**config.mk**
```make
export PLATFORM = ihp-sg13g2
export DESIGN_NAME = month_counter
export DESIGN_NICKNAME = d
export VERILOG_FILES = /design/src/rtl/month_counter.sv
export SDC_FILE = /design/constraint.sdc
export NUM_CORES = 1
export LEC_CHECK = 0
export ABC_AREA = 1
export BUFFER_PORTS_ARGS = -buffer_cell sg13g2_buf_2
export CORE_AREA = 24 24 107 110
export CTS_BUF_LIST = sg13g2_buf_4
export DETAILED_ROUTE_END_ITERATION = 12
export DIE_AREA = 0 0 131 134
export PLACE_DENSITY = 0.67
export SETUP_SLACK_MARGIN = 0.15
export SLEW_MARGIN = 20
export SYNTH_ARGS = -nofsm -noshare
export SYNTH_HDL_FRONTEND = slang
export SYNTH_SLANG_ARGS = --single-unit
export TNS_END_PERCENT = 20
```
**constraint.sdc**
```tcl
create_clock -name clock_in0 -period 2.99 [get_ports clock_in0]
set_input_delay 0.4485 -clock clock_in0 [delete_from_list [all_inputs] [get_ports clock_in0]]
set_output_delay 0.4485 -clock clock_in0 [all_outputs]
set_load 0.05 [all_outputs]
```
**src/rtl/month_counter.sv**
```systemverilog
// month_counter: month stage of the calendar chain.
//   Counts 1..12, advanced by the day counter's carry (run mode) or by the up_n key
//   (set mode). Reports days-in-month to the day counter (leap-aware from year_count),
//   drives two active-low 7-segment digits and pulses year_carry on Dec->Jan in run mode.
//   Optional feature macro: MONTH_AUTOREPEAT_EN (key auto-repeat while up_n is held).
module month_counter #(
  parameter logic [3:0] RESET_MONTH   = 4'd1,
  parameter int         SYNC_STAGES   = 2,
  parameter int         REPEAT_CYCLES = 25000000
) (
  input  logic        clock_in0,
  input  logic        reset,
  input  logic        day_carry,
  input  logic        up_n,
  input  logic        set,
  input  logic [13:0] year_count,
  output logic [3:0]  month_count,
  output logic [13:0] month_7seg,
  output logic [4:0]  days_in_month,
  output logic        year_carry
);

  // Active-low gfedcba pattern for one decimal digit.
  function automatic logic [6:0] seg_digit(input logic [3:0] digit);
    logic [6:0] seg;
    case (digit)
      4'd0:    seg = 7'b1000000;
      4'd1:    seg = 7'b1111001;
      4'd2:    seg = 7'b0100100;
      4'd3:    seg = 7'b0110000;
      4'd4:    seg = 7'b0011001;
      4'd5:    seg = 7'b0010010;
      4'd6:    seg = 7'b0000010;
      4'd7:    seg = 7'b1111000;
      4'd8:    seg = 7'b0000000;
      4'd9:    seg = 7'b0010000;
      default: seg = 7'b1111111;
    endcase
    return seg;
  endfunction

  // Both digits of a month: {tens, units}; the tens digit shows 0 for months below 10.
  function automatic logic [13:0] seg_month(input logic [3:0] month);
    logic [3:0] tens;
    logic [3:0] units;
    tens  = (month >= 4'd10) ? 4'd1 : 4'd0;
    units = (month >= 4'd10) ? month - 4'd10 : month;
    return {seg_digit(tens), seg_digit(units)};
  endfunction

  // Gregorian leap rule; year 0 counts as leap (divisible by 400).
  function automatic logic is_leap(input logic [13:0] year);
    return ((year[1:0] == 2'b00) && ((year % 14'd100) != 14'd0)) ||
           ((year % 14'd400) == 14'd0);
  endfunction

  function automatic logic [4:0] month_days(input logic [3:0] month, input logic [13:0] year);
    logic [4:0] days;
    case (month)
      4'd4, 4'd6, 4'd9, 4'd11: days = 5'd30;
      4'd2:                    days = is_leap(year) ? 5'd29 : 5'd28;
      default:                 days = 5'd31;
    endcase
    return days;
  endfunction

  // Synchronizer chains (MSB is the synchronized value) and edge-detect history.
  logic [SYNC_STAGES-1:0] dc_sync;
  logic [SYNC_STAGES-1:0] up_sync;
  logic [SYNC_STAGES-1:0] set_sync;
  logic                   dc_hist;
  logic                   up_hist;

  logic dc_s;
  logic up_s;
  logic set_mode;
  logic run_evt;
  logic press_evt;
  logic rpt_evt;
  logic advance;

  logic [3:0] month_next;
  logic       wrap;

  // Input synchronizers and history flops; history runs in both modes so a mode
  // switch never manufactures an edge from a level that was already present.
  // NOTE: clocked state uses non-blocking (<=) so every flop samples pre-edge values.
  always_ff @(posedge clock_in0 or negedge reset) begin
    if (!reset) begin
      dc_sync  <= '0;
      up_sync  <= '1;
      set_sync <= '0;
      dc_hist  <= 1'b0;
      up_hist  <= 1'b1;
    end else begin
      dc_sync  <= {dc_sync[SYNC_STAGES-2:0], day_carry};
      up_sync  <= {up_sync[SYNC_STAGES-2:0], up_n};
      set_sync <= {set_sync[SYNC_STAGES-2:0], set};
      dc_hist  <= dc_sync[SYNC_STAGES-1];
      up_hist  <= up_sync[SYNC_STAGES-1];
    end
  end

  assign dc_s      = dc_sync[SYNC_STAGES-1];
  assign up_s      = up_sync[SYNC_STAGES-1];
  assign set_mode  = set_sync[SYNC_STAGES-1];
  assign run_evt   = !set_mode && dc_s && !dc_hist;
  assign press_evt = set_mode && up_hist && !up_s;

`ifdef MONTH_AUTOREPEAT_EN
  localparam int HOLD_W = $clog2(REPEAT_CYCLES + 1);

  logic [HOLD_W-1:0] hold_cnt;
  logic              hold_armed;

  // Hold timer: armed by a press, fires every REPEAT_CYCLES while the key stays down,
  // and is cleared by release or by leaving set mode.
  always_ff @(posedge clock_in0 or negedge reset) begin
    if (!reset) begin
      hold_cnt   <= '0;
      hold_armed <= 1'b0;
    end else if (!set_mode || up_s) begin
      hold_cnt   <= '0;
      hold_armed <= 1'b0;
    end else if (press_evt) begin
      hold_cnt   <= '0;
      hold_armed <= 1'b1;
    end else if (hold_armed) begin
      hold_cnt   <= rpt_evt ? '0 : hold_cnt + 1'b1;
    end
  end

  assign rpt_evt = hold_armed && set_mode && !up_s &&
                   (hold_cnt == HOLD_W'(REPEAT_CYCLES - 1));
`else
  assign rpt_evt = 1'b0;
`endif

  assign advance = run_evt || press_evt || rpt_evt;

  // Next-month selection; a bad month state recovers to January without a carry.
  // NOTE: every always_comb output gets a default first, so no path infers a latch.
  always_comb begin
    month_next = month_count;
    wrap       = 1'b0;
    if (advance) begin
      if (month_count >= 4'd1 && month_count <= 4'd11) begin
        month_next = month_count + 4'd1;
      end else if (month_count == 4'd12) begin
        month_next = 4'd1;
        wrap       = 1'b1;
      end else begin
        month_next = 4'd1;
      end
    end
  end

  // Month register with its display and the run-mode year carry, updated together.
  always_ff @(posedge clock_in0 or negedge reset) begin
    if (!reset) begin
      month_count <= RESET_MONTH;
      month_7seg  <= seg_month(RESET_MONTH);
      year_carry  <= 1'b0;
    end else begin
      month_count <= month_next;
      month_7seg  <= seg_month(month_next);
      year_carry  <= wrap && run_evt;
    end
  end

  // Days-in-month follows month_count/year_count one cycle later.
  always_ff @(posedge clock_in0 or negedge reset) begin
    if (!reset) begin
      days_in_month <= 5'd31;
    end else begin
      days_in_month <= month_days(month_count, year_count);
    end
  end

endmodule

```
==> impl_metrics.ini, run 1 <==
[clocking]
h-tree-depth = 2
clockRootBuffer = buf_4
clockBufferDepth = 2
holdBufCountCts = 0
clk_latency_ns = 0.19
cts_tree = done
numCtsBuffers = 5
cts.sinks = 23
path_clk_slew_ns = 0.04

[drt]
drc = 0
wirelength_um = 5862
num_vias = 1676
drt_iter0_drc = 119
via_per_inst = 4.844
firstDrtPassIters = 4
ant_nets = 0
wl_per_cell_um = 16.94

[yosys]
synthMuxAreaShare_pct = 0
avgSynthCellArea_sq_um = 11.76
yosysUniqueCellTypes = 26
synth_xor_area_share_pct = 0.9644
ys_ff_latch = 23
syn_area_sq_um = 3010
yosysWarningCount = 1
synth_comb_area_leader = simple AND/OR/NAND/NOR gates
synth-seq-area-share_pct = 37.43
postSynthCellCount = 256
yosys.area_share.simple_pct = 42.56
synth_compound_area_share_pct = 7.895

[power_and_ir_drop]
p_clk_share_pct = 8.9
p_int_mw = 0.8311
p_leak_nw = 202.7
p_comb_share_pct = 50.6
power_density_nw_per_um2 = 356.4
ir_worst_vdd_v = 0.003959
p_switching_mw = 0.5604
seqPwrFrac_pct = 40.5
switching_share_pct = 40.27

[worst_setup_path]
crit_end = days_in_month[0]
r2r_setup_slack_ns = 1.49
start_kind = input port
crit_cells = 33
cp-startpoint = year_count[10]
critPathTopFamily = simple AND/OR/NAND/NOR gates
crit_buf_inv = 3
crit_required_ns = 3.06
cp_slowest_cell = nand3_1
crit_fanout = 4
arrival_ns = 3.00
reg2reg_from = set_sync[1]
cpMostUsedCell = nand2_2
max_stage_delay_ns = 0.15
worstReg2RegEnd = month_7seg[3]
r2r_cells = 13
end_kind = flip-flop
critPathKind = in -> reg

[sta]
drv_fanout = 0
setup_viol = 0
rsz0062_at_grt = yes
final_hold_viol_count = 0
worst_pin_slew_ns = 0.2180
min_period_ns = 2.931
period_share_pct = 98.02
worst_slack_ns = 0.05912
maxSlewViolCount = 0
relSlewSlack_pct = 91.31
max_freq_mhz = 341.2
skew_ns = 0.003763
holdWs_ns = 0.1966

[grt]
grt_max_degree = 9
grt_overflow = 0
track_usage_pct = 4.478
grt_pass1_wl_um = 9302
grt_pass1_vias = 1648
antenna_found_initial = 0

[floorplan]
tap_cells = 0
fp.dieArea_sq_um = 17550
core_sq_um = 6866
num_rows = 22
initial_core_util_pct = 43.84
io_pins = 43
die_w_um = 131
die_h_um = 134

[final_layout]
nets = 366
fillers = 416
areaGrowthSynthToFinish_pct = 29.72
post-route-util_pct = 56.87
final_common_cell = buf_1
drive_gt1_share_pct = 24.57
mostFrequentLayoutCells = buf_1, inv_1, nand2_1
antenna_cells = 0

[placed_design]
portBuffers = 36
dpl_worst_slack_ns = -0.1205
dp_hpwl_um = 4763
gp_congestion = 0.5329

[run_status]
status = completed

[flow_run]
drv_cap = 0

[hold_path]
hp-class = reg -> reg
[sequential cells by signal, indices dropped and copies added, names as in the netlist]
signal	cells
up_sync	2
up_hist	1
year_carry	1
dc_hist	1
dc_sync	2
month_count	4
days_in_month	2
month_7seg	8
set_sync	2
[power groups by stage]
stage / clock network, mW / registers, mW / logic, mW
finish: 0.124 / 0.564 / 0.704
detailed placement: 0 / 0.569 / 0.672
CTS: 0.127 / 0.564 / 0.693
global route: 0.137 / 0.571 / 0.772
floorplan: 0 / 0.624 / 0.432
global placement: 0 / 0.568 / 0.664
[worst reg2reg max path, stage delays in order, from the launching register on]
cell      delay, ns
dfrbpq_1       0.18
nand3b_1       0.13
nand2_1        0.14
nand2_1        0.07
inv_1          0.07
nand3b_1       0.09
o21ai_1        0.11
nand2_1        0.11
nand2_1        0.12
nand3_1        0.13
nand2b_1       0.07
nand2_1        0.06
o21ai_1        0.04
nand2_1        0.06
[layer usage]
metal | wire length [um] | global-route usage, % | part of all wire, %
Metal2 | 3424 | 12.10 | 58
Metal4 | 55 | 0 | 0.94
Metal3 | 2382 | 6.542 | 41
Metal5 | 0 | 0 | 0
[synth_stat cells]
cell / number / area, sq um
nand2_1: 52 / 377.4
inv_1: 43 / 234.1
nor2_1: 31 / 225.0
nand3_1: 25 / 226.8
dfrbpq_1: 23 / 1127
nand2_2: 20 / 217.7
o21ai_1: 10 / 90.72
a21oi_1: 9 / 81.65
buf_1: 9 / 65.32
nand2b_1: 5 / 45.36
nand3b_1: 4 / 50.80
nor2b_1: 4 / 36.29
inv_2: 3 / 21.77
a21o_1: 2 / 25.40
a221oi_1: 2 / 29.03
nor3_1: 2 / 18.14
nor4_1: 2 / 21.77
xnor2_1: 2 / 29.03
a22oi_1: 1 / 10.85
and3_1: 1 / 12.70
nand2b_2: 1 / 14.52
nand4_1: 1 / 10.89
nor2_2: 1 / 10.89
nor2b_2: 1 / 12.70
tiehi: 1 / 7.258
tielo: 1 / 7.258
[timing repair]
| action | 4_1_cts | 5_1_grt |
|---|---|---|
| pin swaps | 14 | 22 |
| gates resized for setup | 13 | 9 |
| endpoints found under the setup margin | 1 | 1 |
| setup buffers | 8 | 6 |
[how the worst min path moves through the flow]
stage | end | cells past startpoint | start | slack (ns)
final | set_sync[1] | 0 | set_sync[0] | 0.20
after global routing | set_sync[1] | 0 | set_sync[0] | 0.20
after CTS | set_sync[1] | 0 | set_sync[0] | 0.20
after detailed placement | set_sync[1] | 0 | set_sync[0] | 0.18
after global placement | set_sync[1] | 0 | set_sync[0] | 0.18
after floorplan | dc_sync[1] | 0 | dc_sync[0] | 0.18
[area by class of cell]
cell class                 instances  area [sq um]  area share, %
timing repair buffer              89         785.6          20.12
clock buffer                       5         72.58          1.859
clock inverter                     1         5.443         0.1394
inverter                          46         257.6          6.599
sequential                        23          1127          28.86
multi-input combinational        176          1613          41.31
tie                                6         43.55          1.115
[stage by stage]
stage	TNS (ns)	power (mW)	area [sq um]	instances
finish	0	1.392	3905	346
floorplan	0	1.056	3039	260
global route	-0.2283	1.480	3905	346
detailed placement	-0.1205	1.241	3583	326
global placement	-0.04514	1.232	3583	326
CTS	0	1.383	3807	340
[logic make-up after synthesis]
kind of cell | count (synthesis)
xor gates and xnor gates | 2
and+or+nand+nor | 150
buffers and inverters | 55
AOI/OAI and AO/OA | 24
other | 2
DFF | 23
Note: power is estimated with default switching activity, not from simulation.
==> inputs of run 2 (changes only) <==
==> constraint.sdc (replaced) <==
create_clock -name clock_in0 -period 3.4 [get_ports clock_in0]
set_input_delay 0.51 -clock clock_in0 [delete_from_list [all_inputs] [get_ports clock_in0]]
set_output_delay 0.51 -clock clock_in0 [all_outputs]
set_load 0.05 [all_outputs]
==> run 2 against run 1 <==
  * Count of clock-buffer cells in the layout unchanged
  * Critical path depth rose by 3
  * Routed wire length down 9.0%
  * Non-clock buffer count fell by 31
  * Largest power group unchanged
  * Highest routed layer unchanged
  * Register-to-register slack gained 0.44 ns
  * Combinational power is 18% lower
  * Cell count decreased by 9.0%
  * Power is 15% lower
==> impl_metrics.ini, run 2 (synthesis results as in run 1) <==
[floorplan]
initial_core_util_pct = 43.84
num_rows = 22
tap_cells = 0
die_h_um = 134
fp.dieArea_sq_um = 17550
io_pins = 43
core_sq_um = 6866
die_w_um = 131

[worst_setup_path]
arrival_ns = 3.12
end_kind = flip-flop
cpMostUsedCell = nand2_2
crit_fanout = 4
max_stage_delay_ns = 0.15
reg2reg_from = dc_hist
cp_slowest_cell = nand3_1
crit_required_ns = 3.47
cp-startpoint = year_count[10]
start_kind = input port
critPathKind = in -> reg

[clocking]
numCtsBuffers = 5
h-tree-depth = 2
path_clk_slew_ns = 0.04
clockRootBuffer = buf_4
cts_tree = done
cts.sinks = 23
holdBufCountCts = 0
clockBufferDepth = 2
clk_latency_ns = 0.19

[final_layout]
reg_top3 = month_7seg x8, month_count x4
final_common_cell = nand2_1
instances_no_fill = 315
antenna_cells = 0
post-route-util_pct = 52.56
mostFrequentLayoutCells = nand2_1, inv_1, buf_2
stdcell_area_sq_um = 3609
drive_gt1_share_pct = 24.13
regMostFlops = month_7seg
areaGrowthSynthToFinish_pct = 19.89
nets = 335
largest_reg_flops = 8

[power_and_ir_drop]
switching_share_pct = 40.07
power_mw = 1.182
p_switching_mw = 0.4736
power_density_nw_per_um2 = 327.5
ir_worst_vdd_v = 0.002511
p_comb_share_pct = 48.8
p_leak_nw = 218.4
seqPwrFrac_pct = 42.0
p_int_mw = 0.7080
p_clk_share_pct = 9.3

[drt]
wl_per_cell_um = 16.93
wirelength_um = 5334
via_per_inst = 5.035
ant_nets = 0
firstDrtPassIters = 4
drt_iter0_drc = 123
num_vias = 1586
drc = 0

[placed_design]
portBuffers = 36
dp_hpwl_um = 4304
post-place-cells = 290
gp_congestion = 0.5290
placed_cell_area_sq_um = 3322

[grt]
antenna_found_initial = 0
grt_overflow = 0
track_usage_pct = 3.945
grt_pass1_wl_um = 8100
grt_pass1_vias = 1475
grt_max_degree = 9

[sta]
worst_pin_slew_ns = 0.2179
relSlewSlack_pct = 91.31
min_period_ns = 3.057
skew_ns = 0.002389
holdWs_ns = 0.1940
maxSlewViolCount = 0
setup_viol = 0
max_freq_mhz = 327.1
period_share_pct = 89.91
rsz0062_at_grt = yes
drv_fanout = 0
final_hold_viol_count = 0

[hold_path]
hold_start = dc_sync[0]
hp-class = reg -> reg

[flow_run]
drv_cap = 0

[run_status]
status = completed
-- run 2: changes by cell type in the layout (fill, tap and decap cells not counted), moves of 2 or more --
cell,before,now
nand2_2,30,24
nand2_1,42,48
buf_1,52,22
buf_8,0,2
buf_16,2,0
buf_2,35,33
-- run 2: path summary, 6_finish.rpt --
check	endpoint	slack, ns	depth (start not counted)
worst min-delay path	dc_sync[1]	0.19	0
max in group asynchronous	month_7seg[1]	2.39	3
worst min register to register	dc_sync[1]	0.19	0
min in group asynchronous	set_sync[1]	0.52	1
worst max-delay path	days_in_month[0]	0.34	36
worst max register to register	month_7seg[3]	1.93	14
-- run 2: routing by layer --
layer | GRT usage [%] | wire length, um
Metal2 | 10.02 | 2997
Metal3 | 6.243 | 2309
Metal4 | 0 | 27
Metal5 | 0 | 0
-- run 2: layout make-up --
class                           instances  area (sq um)
Tie cell                                6         43.55
Clock buffer                            5         72.58
Fill cell                             426          3257
Inverter                               46         261.3
Sequential cell                        23          1127
Clock inverter                          1         5.443
Multi-Input combinational cell        176          1579
Timing Repair Buffer                   58         520.7
-- run 2: power by group through the flow --
stage	Sequential, mW	Combinational (mW)	Clock [mW]
6_report	0.496	0.576	0.110
5_1_grt	0.501	0.640	0.122
4_1_cts	0.496	0.563	0.113
3_5_place_dp	0.500	0.563	0
3_3_place_gp	0.499	0.559	0
2_1_floorplan	0.549	0.380	0
-- run 2: stage by stage --
step | setup slack [ns] | TNS, ns
6_report | 0.3432 | 0
5_1_grt | -0.04865 | -0.04865
4_1_cts | 0.2626 | 0
3_5_place_dp | 0.06593 | 0
3_3_place_gp | 0.1048 | 0
2_1_floorplan | 0.5457 | 0
-- run 2: what timing repair did --
item | CTS | global route
setup buffers | 0 | 19
endpoints found under the setup margin | 0 | 1
gates resized for setup | 0 | 13
-- run 2: worst max-delay path, delay by kind of cell --
| family | cells | cell delay [ns] |
|---|---|---|
| AOI/OAI and AO/OA | 1 | 0.07 |
| and+or+nand+nor | 31 | 2.25 |
| buffers and inverters | 4 | 0.29 |
==> inputs of run 3 (changes only) <==
--- a/config.mk
+++ b/config.mk
@@ -11,7 +11,7 @@
 export CTS_BUF_LIST = sg13g2_buf_4
 export DETAILED_ROUTE_END_ITERATION = 12
 export DIE_AREA = 0 0 131 134
-export PLACE_DENSITY = 0.67
+export PLACE_DENSITY_LB_ADDON = 0.15
 export SETUP_SLACK_MARGIN = 0.15
 export SLEW_MARGIN = 20
 export SYNTH_ARGS = -nofsm -noshare
==> run 3 against run 2 <==
  * Count of clock-buffer cells in the layout did not move
  * Worst setup slack worse by 0.042 ns
  * Register-to-register slack barely moved
  * Clock skew hardly changed
  * Flip-flop and latch count stayed put
  * Non-clock buffer count decreased by 12
  * Highest routed layer unchanged
==> impl_metrics.ini, run 3 (synthesis results as in run 1) <==
[run_status]
status = completed

[drt]
wl_metal4_um = 62
num_vias = 1541
firstDrtPassIters = 4
drc = 0
routed-wl-metal3_um = 2352
ant_nets = 0
drt_iter0_drc = 70
topRoutingLayerUsed = Metal4
metal2_length_um = 2788
wirelength_um = 5203
via_per_inst = 5.086
wl_per_cell_um = 17.17

[clocking]
numCtsBuffers = 5
cts_tree = done
cts.sinks = 23
clockBufferDepth = 2
clk_latency_ns = 0.19
h-tree-depth = 2
path_clk_slew_ns = 0.04
clockRootBuffer = buf_4
holdBufCountCts = 0

[worst_setup_path]
start_kind = input port
r2r_cells = 14
arrival_ns = 3.17
cp_slowest_cell = nand3_1
crit_buf_inv = 3
critPathTopFamily = simple AND/OR/NAND/NOR gates
end_kind = flip-flop
crit_required_ns = 3.47
crit_fanout = 4
critPathKind = in -> reg
cpMostUsedCell = nand2_2
crit_cells = 35
max_stage_delay_ns = 0.15

[final_layout]
regMostFlops = month_7seg
nets = 323
final_common_cell = nand2_1
fillers = 424
drive_gt1_share_pct = 25.74
areaGrowthSynthToFinish_pct = 16.15
antenna_cells = 0
instances_no_fill = 303
reg_top3 = month_7seg x8, month_count x4
post-route-util_pct = 50.92
largest_reg_flops = 8
mostFrequentLayoutCells = nand2_1, inv_1, buf_2

[power_and_ir_drop]
power_density_nw_per_um2 = 335.7
p_leak_nw = 223.8
ir_worst_vdd_v = 0.003745

[placed_design]
post-place-cells = 290
dp_hpwl_um = 4456
gp_congestion = 0.5273
portBuffers = 36

[sta]
holdWs_ns = 0.1927
maxSlewViolCount = 0
worst_pin_slew_ns = 0.2227
relSlewSlack_pct = 91.12
min_period_ns = 3.099
setup_viol = 0
period_share_pct = 91.15
max_freq_mhz = 322.7
drv_fanout = 0
rsz0062_at_grt = yes
final_hold_viol_count = 0
skew_ns = 0.002839

[floorplan]
fp.dieArea_sq_um = 17550
num_rows = 22
tap_cells = 0
die_h_um = 134
initial_core_util_pct = 43.84
core_sq_um = 6866
die_w_um = 131
io_pins = 43

[grt]
grt_max_degree = 9
track_usage_pct = 4.122
grt_overflow = 0
grt_pass1_wl_um = 8503
grt_pass1_vias = 1542
antenna_found_initial = 0

[hold_path]
holdPathStages = 0
hp-class = reg -> reg

[flow_run]
drv_cap = 0
[run 3: what timing repair did]
item / CTS / global route
gates resized for setup: 0 / 11
setup buffers: 0 / 7
endpoints found under the setup margin: 0 / 1
endpoints found under the hold margin: 0 / 0
[run 3: layout make-up]
cell class	instances	area (sq um)	area share, %
inverter	46	257.6	7.369
multi-input combinational	176	1591	45.51
timing repair buffer	46	399.2	11.42
clock buffer	5	72.58	2.076
sequential	23	1127	32.23
tie	6	43.55	1.245
clock inverter	1	5.443	0.1557
[run 3: path summary, 6_finish.rpt]
check / start / endpoint / slack (ns)
min reg2reg: up_sync[0] / up_sync[1] / 0.19
max reg2reg: dc_hist / month_7seg[3] / 1.92
max in group asynchronous: reset / month_7seg[6] / 2.19
max: year_count[13] / days_in_month[0] / 0.30
min in group asynchronous: reset / dc_hist / 0.54
min: up_sync[0] / up_sync[1] / 0.19
[run 3: power by group]
part | total [mW] | switching (mW) | internal, mW
sequential | 0.497 | 0.0268 | 0.470
combinational | 0.569 | 0.391 | 0.178
clock | 0.108 | 0.0526 | 0.0550
total | 1.17 | 0.470 | 0.703
[run 3: per-layer routing]
metal / vias to the layer above / global-route usage (%)
Metal3: 10 / 6.821
Metal4: 0 / 0
Metal2: 639 / 10.07
Metal1: 892 / -
Metal5: - / 0
[run 3: stage by stage]
stage                      TNS [ns]  total power, mW  worst slack [ns]  instance area (sq um)
after floorplan                   0           0.9288            0.5457                   3039
after global placement            0            1.062           0.08397                   3322
after detailed placement          0            1.065           0.06155                   3322
after CTS                         0            1.173            0.2523                   3400
after global routing      -0.004220            1.260         -0.004220                   3496
final                             0            1.174            0.3008                   3496
